**src/rtl/mmcm_ps_pkg.sv**
```systemverilog
// mmcm_ps_pkg: shared types and constants for the multi-channel MMCM phase stepper
package mmcm_ps_pkg;
    typedef enum logic [1:0] {IDLE, STEP, WAIT, DRAIN} ps_state_t;
    localparam logic MODE_ABS = 1'b0;
    localparam logic MODE_REL = 1'b1;
    localparam int DEFAULT_DONE_TIMEOUT = 1024;
endpackage

```
**src/rtl/mmcm_ps_channel.sv**
```systemverilog
// mmcm_ps_channel: one MMCM dynamic phase-shift stepper with abort, readback and PSDONE timeout
module mmcm_ps_channel
    import mmcm_ps_pkg::*;
#(
    parameter int PHASE_WIDTH = 32,
    parameter int DONE_TIMEOUT = DEFAULT_DONE_TIMEOUT
) (
    input  logic                   clk,
    input  logic                   rst,
    input  logic [PHASE_WIDTH-1:0] target,
    input  logic                   mode_rel,
    input  logic                   configure,
    input  logic                   abort,
    input  logic                   ps_done,
    output logic                   configured,
    output logic                   busy,
    output logic                   error,
    output logic                   ps_en,
    output logic                   ps_inc_dec,
    output logic [PHASE_WIDTH-1:0] position
);
    localparam int TW = $clog2(DONE_TIMEOUT);
    localparam logic [PHASE_WIDTH-1:0] ONE = 1;
    ps_state_t state, state_n;
    logic [PHASE_WIDTH-1:0] goal;
    logic [TW-1:0] count;
    logic abort_q, step, timeout;
    assign timeout = count == TW'(DONE_TIMEOUT - 1);
    assign busy = state != IDLE;
    always_comb begin
        state_n = state;
        step = 1'b0;
        case (state)
            IDLE: state_n = configure ? STEP : IDLE;
            STEP: begin
                step = !abort && goal != position;
                state_n = step ? WAIT : IDLE;
            end
            WAIT: state_n = ps_done ? ((abort || abort_q) ? IDLE : STEP) : (timeout ? IDLE : WAIT);
            default: state_n = IDLE;
        endcase
    end
    // ps_en is registered, so the pulse lands in the first WAIT cycle where the timeout count is 0
    always_ff @(posedge clk) begin
        if (rst) begin
            state <= IDLE;
            position <= '0;
            goal <= '0;
            count <= '0;
            abort_q <= 1'b0;
            ps_en <= 1'b0;
            ps_inc_dec <= 1'b0;
            error <= 1'b0;
            configured <= 1'b0;
        end else begin
            state <= state_n;
            configured <= state == IDLE && !error && !configure;
            ps_en <= step;
            count <= step ? '0 : count + TW'(1);
            abort_q <= state == WAIT && (abort_q || abort);
            if (step) ps_inc_dec <= $signed(goal) > $signed(position);
            if (state == IDLE && configure) begin
                goal <= mode_rel == MODE_REL ? position + target : target;
                error <= 1'b0;
            end
            if (state == WAIT && ps_done) position <= ps_inc_dec ? position + ONE : position - ONE;
            if (state == WAIT && !ps_done && timeout) error <= 1'b1;
        end
    end
endmodule

```
**src/rtl/mmcm_phaseshift_multi.sv**
```systemverilog
// mmcm_phaseshift_multi: NUM_CH independent MMCM phase steppers with aggregate status
module mmcm_phaseshift_multi
    import mmcm_ps_pkg::*;
#(
    parameter int NUM_CH = 4,
    parameter int PHASE_WIDTH = 32,
    parameter int DONE_TIMEOUT = DEFAULT_DONE_TIMEOUT
) (
    input  logic                          clk,
    input  logic                          rst,
    input  logic [NUM_CH*PHASE_WIDTH-1:0] target,
    input  logic [NUM_CH-1:0]             mode_rel,
    input  logic [NUM_CH-1:0]             configure,
    input  logic [NUM_CH-1:0]             abort,
    output logic [NUM_CH-1:0]             configured,
    output logic [NUM_CH-1:0]             busy,
    output logic [NUM_CH-1:0]             error,
    output logic [NUM_CH*PHASE_WIDTH-1:0] position,
    output logic                          all_configured,
    output logic                          any_error,
    input  logic [NUM_CH-1:0]             ps_done,
    output logic [NUM_CH-1:0]             ps_en,
    output logic [NUM_CH-1:0]             ps_inc_dec
);
    for (genvar i = 0; i < NUM_CH; i++) begin : g_ch
        mmcm_ps_channel #(.PHASE_WIDTH(PHASE_WIDTH), .DONE_TIMEOUT(DONE_TIMEOUT)) u_ch (
            .clk(clk),
            .rst(rst),
            .target(target[i*PHASE_WIDTH +: PHASE_WIDTH]),
            .mode_rel(mode_rel[i]),
            .configure(configure[i]),
            .abort(abort[i]),
            .ps_done(ps_done[i]),
            .configured(configured[i]),
            .busy(busy[i]),
            .error(error[i]),
            .ps_en(ps_en[i]),
            .ps_inc_dec(ps_inc_dec[i]),
            .position(position[i*PHASE_WIDTH +: PHASE_WIDTH])
        );
    end
    assign all_configured = &configured;
    assign any_error = |error;
endmodule

```
**config.mk**
```make
export PLATFORM = asap7
export DESIGN_NAME = mmcm_phaseshift_multi
export DESIGN_NICKNAME = d
export VERILOG_FILES = /design/src/rtl/mmcm_ps_pkg.sv /design/src/rtl/mmcm_ps_channel.sv /design/src/rtl/mmcm_phaseshift_multi.sv
export SDC_FILE = /design/constraint.sdc
export NUM_CORES = 2
export LEC_CHECK = 0
export BUFFER_PORTS_ARGS = -buffer_cell BUFx2_ASAP7_75t_R
export CORE_UTILIZATION = 60
export CORNER = BC
export DETAILED_ROUTE_END_ITERATION = 10
export GPL_ROUTABILITY_DRIVEN = 0
export PLACE_DENSITY = 0.9
export REMOVE_ABC_BUFFERS = 1
export SYNTH_ARGS = -nofsm -noshare
export SYNTH_HDL_FRONTEND = slang
export SYNTH_SLANG_ARGS = --single-unit
```
**constraint.sdc**
```tcl
# times in ps, capacitances in fF
create_clock -name clk -period 520 [get_ports clk]
set_clock_uncertainty 15 [all_clocks]
set_input_delay 0 -clock clk [delete_from_list [all_inputs] [get_ports clk]]
set_output_delay 0 -clock clk [all_outputs]
set_load 1 [all_outputs]
```
==> key figures <==
Detailed routing
  – Via density: 8.65
  – Routed Antenna Nets: 0
  – Vias: between 40k and 50k
  – TritonRoute pass-1 iters: 5
  – DRT iter0 DRCs: approximately 1.4k
  – WL/cell: ~2.6 um
  – Final WL: between 10,000 and 15,000 um
  – DRC viols: 0

Power
  – Switching share of power: between 30% and 40%
  – Worst vdd ir: ~2.9 mV
  – Clock power frac: 24.7%
  – Psw: 0.00111 W
  – Register share of total power: approximately a third
  – P_int: ~0.0021 W
  – Combinational Power Share: about two fifths
  – Tot Pwr: around 0.0033 W
  – Pwr/cell area: approximately 5500 nW/um^2
  – Pleak: 427 nW

Floorplan
  – Initial Utilization: about three fifths
  – Row cnt: 109
  – Die Width: approximately 32 um
  – Die Span Y: approximately 32 um
  – Die area: 994 sq um
  – # IOs: between 200 and 300
  – Core area: between 800 and 900 sq um

Worst setup path
  – Reg2reg setup slack: ~120 ps
  – Buffers & Inverters on Critical Path: 7
  – Worst Setup End Kind: register
  – Most common cell on crit path: BUFx2
  – Critical-path cell list: INVx4 -> AND2x2 -> FAx1 -> INVx1 -> MAJx2 -> MAJx2 -> AO21x1 -> AOI21x1 -> OA21x2 -> XNOR2x2 -> AOI211x1 -> BUFx2 -> BUFx2 -> BUFx2 -> NOR3x1 -> BUFx2 -> BUFx2
  – Crit path largest cell delay: ~73 ps
  – Top fanout value on the critical path: 11
  – WP data required: 569 ps
  – Worst setup SP type: register
  – Critical path data arrival time: about 450 ps
  – Slowest cell on the critical path: DFFHQNx1
  – Top Family by Delay on Critical Path: buffers and inverters
  – Kind of critical path: reg -> reg

Global routing
  – Grt total ovfl: 0
  – Largest net degree at the start of global routing: between 80 and 90
  – GRT Util Overall: ~17%
  – First-pass GRT wire length: ~22,000 um
  – Via count of the first global-routing pass: between 40k and 50k

Yosys
  – Post-Syn Area: between 500 and 600 sq um
  – Yosys warnings: 1
  – Top FF cell, synth: DFFHQNx1
  – Synth top area cells: DFFHQNx1, XNOR2x2, AND2x2, AO21x1, AND3x1
  – Synth Register Bits: about 320
  – Synth Instances: ~4.4k
  – Count of different cell masters after synthesis: 53
  – Dominant cell type by area after synthesis: DFFHQNx1
  – Ys async rst share: 0%
  – Avg Synthesized Cell Area: ~0.12 sq um
  – Post-synthesis sequential area ratio: about 18%
  – Top cell type's share of synthesized area: around 18%

CTS
  – Clock buffer depth: 3
  – CTS Buf Count: 20
  – H-tree Lvls: 1
  – Worst-path clk slew: approximately 15 ps
  – Post-CTS Setup Inserts: 0
  – Later-pin clock latency in the skew report: between 70 and 80 ps
  – CTS sink cnt: approximately 320
  – Root Buffer: BUFx8
  – CTS tree: done

Timing
  – Max-slew violation count: 0
  – RSZ-0062 raised after global routing: false
  – Final hold violations: 0
  – Fin Hold WS: a little over 5 ps
  – Slew @ Worst Pin: approximately 260 ps
  – Final setup fails: 0
  – Final Cycle Share: 77.5%
  – Max-slew headroom: 19.1%
  – Achievable Freq: around 2500 MHz
  – Fin crit period: 403 ps
  – Setup TNS Final: 0 ps

Flow run
  – Max-Cap Viols: 0

Finish
  – Ant diodes: 0
  – Layout Nets: approximately 5.4k
  – Layout Utilization: 68.6%
  – Share of layout cells above drive strength 1: ~52%
  – Area growth syn-to-layout: 13.8%

Placement
  – Port Buffers: 295
  – HPWL Detailed: between 9000 and 10,000 um

Outcome
  – Status: finished, final reports clean

Hold path
  – Min-delay worst type: in -> reg
state kept, by name (all words and copies together) (netlist names):
signal	cells
g_ch.u_ch.abort_q	4
g_ch.u_ch.goal	128
g_ch.u_ch.error	4
g_ch.u_ch.configured	4
g_ch.u_ch.ps_en	4
g_ch.u_ch.count	40
g_ch.u_ch.position	128
g_ch.u_ch.state	8
g_ch.u_ch.ps_inc_dec	4
per-stage QoR:
stage,cell area (sq um),cells,setup slack [ps]
6_report,595,5504,117
5_1_grt,595,5504,105
4_1_cts,595,5504,129
3_5_place_dp,527,4655,153
3_3_place_gp,527,4655,155
2_1_floorplan,497,4073,-120
synthesized netlist by cell type, types with 84 or more instances:
cell type	number
MAJx2	84
INVx1	291
OR3x1	159
XNOR2x2	397
AO21x1	308
NAND2x1	229
OA211x2	158
BUFx2	272
AOI21x1	87
AND2x2	417
AND3x1	271
OA21x2	161
OR2x2	115
DFFHQNx1	324
AND4x1	149
OAI21x1	87
worst min-delay path, stage by stage:
cell and delay [ps]:
BUFx2 10, BUFx2 18, BUFx2 21, OR3x1 18, OA211x2 22
power groups by stage:
stage	Sequential [W]	Combinational, W	Clock, W
2_1_floorplan	0.00112	0.000990	0
3_3_place_gp	0.00112	0.00115	0
3_5_place_dp	0.00112	0.00117	0
4_1_cts	0.00109	0.00132	0.000800
5_1_grt	0.00110	0.00139	0.000827
6_report	0.00110	0.00135	0.000802
final timing paths:
kind	from	to	depth (start not counted)
setup reg to reg	g_ch[0].u_ch.position[0]	g_ch[0].u_ch.goal[28]	17
hold / removal	target[92]	g_ch[2].u_ch.goal[28]	5
setup / recovery	g_ch[0].u_ch.position[0]	g_ch[0].u_ch.goal[28]	17
hold reg to reg	g_ch[3].u_ch.count[5]	g_ch[3].u_ch.count[5]	2
cell families after synthesis:
family	count (synthesis)	share of synthesized area, %
and+or+nand+nor	1662	30.0
xor gates and xnor gates	459	14.1
DFF	324	18.1
buffers and inverters	699	8.32
adders and majority gates	92	2.42
AOI/OAI and AO/OA	1178	27.1
layer usage:
metal / up-vias / track usage, % / wire length, um
M5: 4 / 3.24 / 456
M6: 0 / 0 / 5
M2: 25300 / 36.8 / 4430
M1: 17300 / - / -
M3: 4528 / 36.9 / 7470
M7: - / 0 / 0
M4: 529 / 3.08 / 2020
final cells by class:
cell class	count	area (sq um)
Clock buffer	26	7.07
Multi-Input combinational cell	3391	385
Timing Repair Buffer	1122	82.1
Clock inverter	10	1.60
Sequential cell	324	94.5
Inverter	358	17.0
Tap cell	273	7.96
Fill cell	3719	272
layout by cell type (no fill, tap or decap), types with 159 or more instances in the layout:
cell,instances
INVx1,290
XNOR2x2,397
AND2x2,417
BUFx2,1109
AND3x1,271
OA21x2,161
DFFHQNx1,323
OR3x1,159
AO21x1,308
NAND2x1,229
repair_timing:
| action | CTS | global route |
|---|---|---|
| endpoints found under the hold margin | 219 | 0 |
| hold buffers | 813 | 0 |
| resized for setup | 0 | 0 |
(Power assumes the default switching activity.)
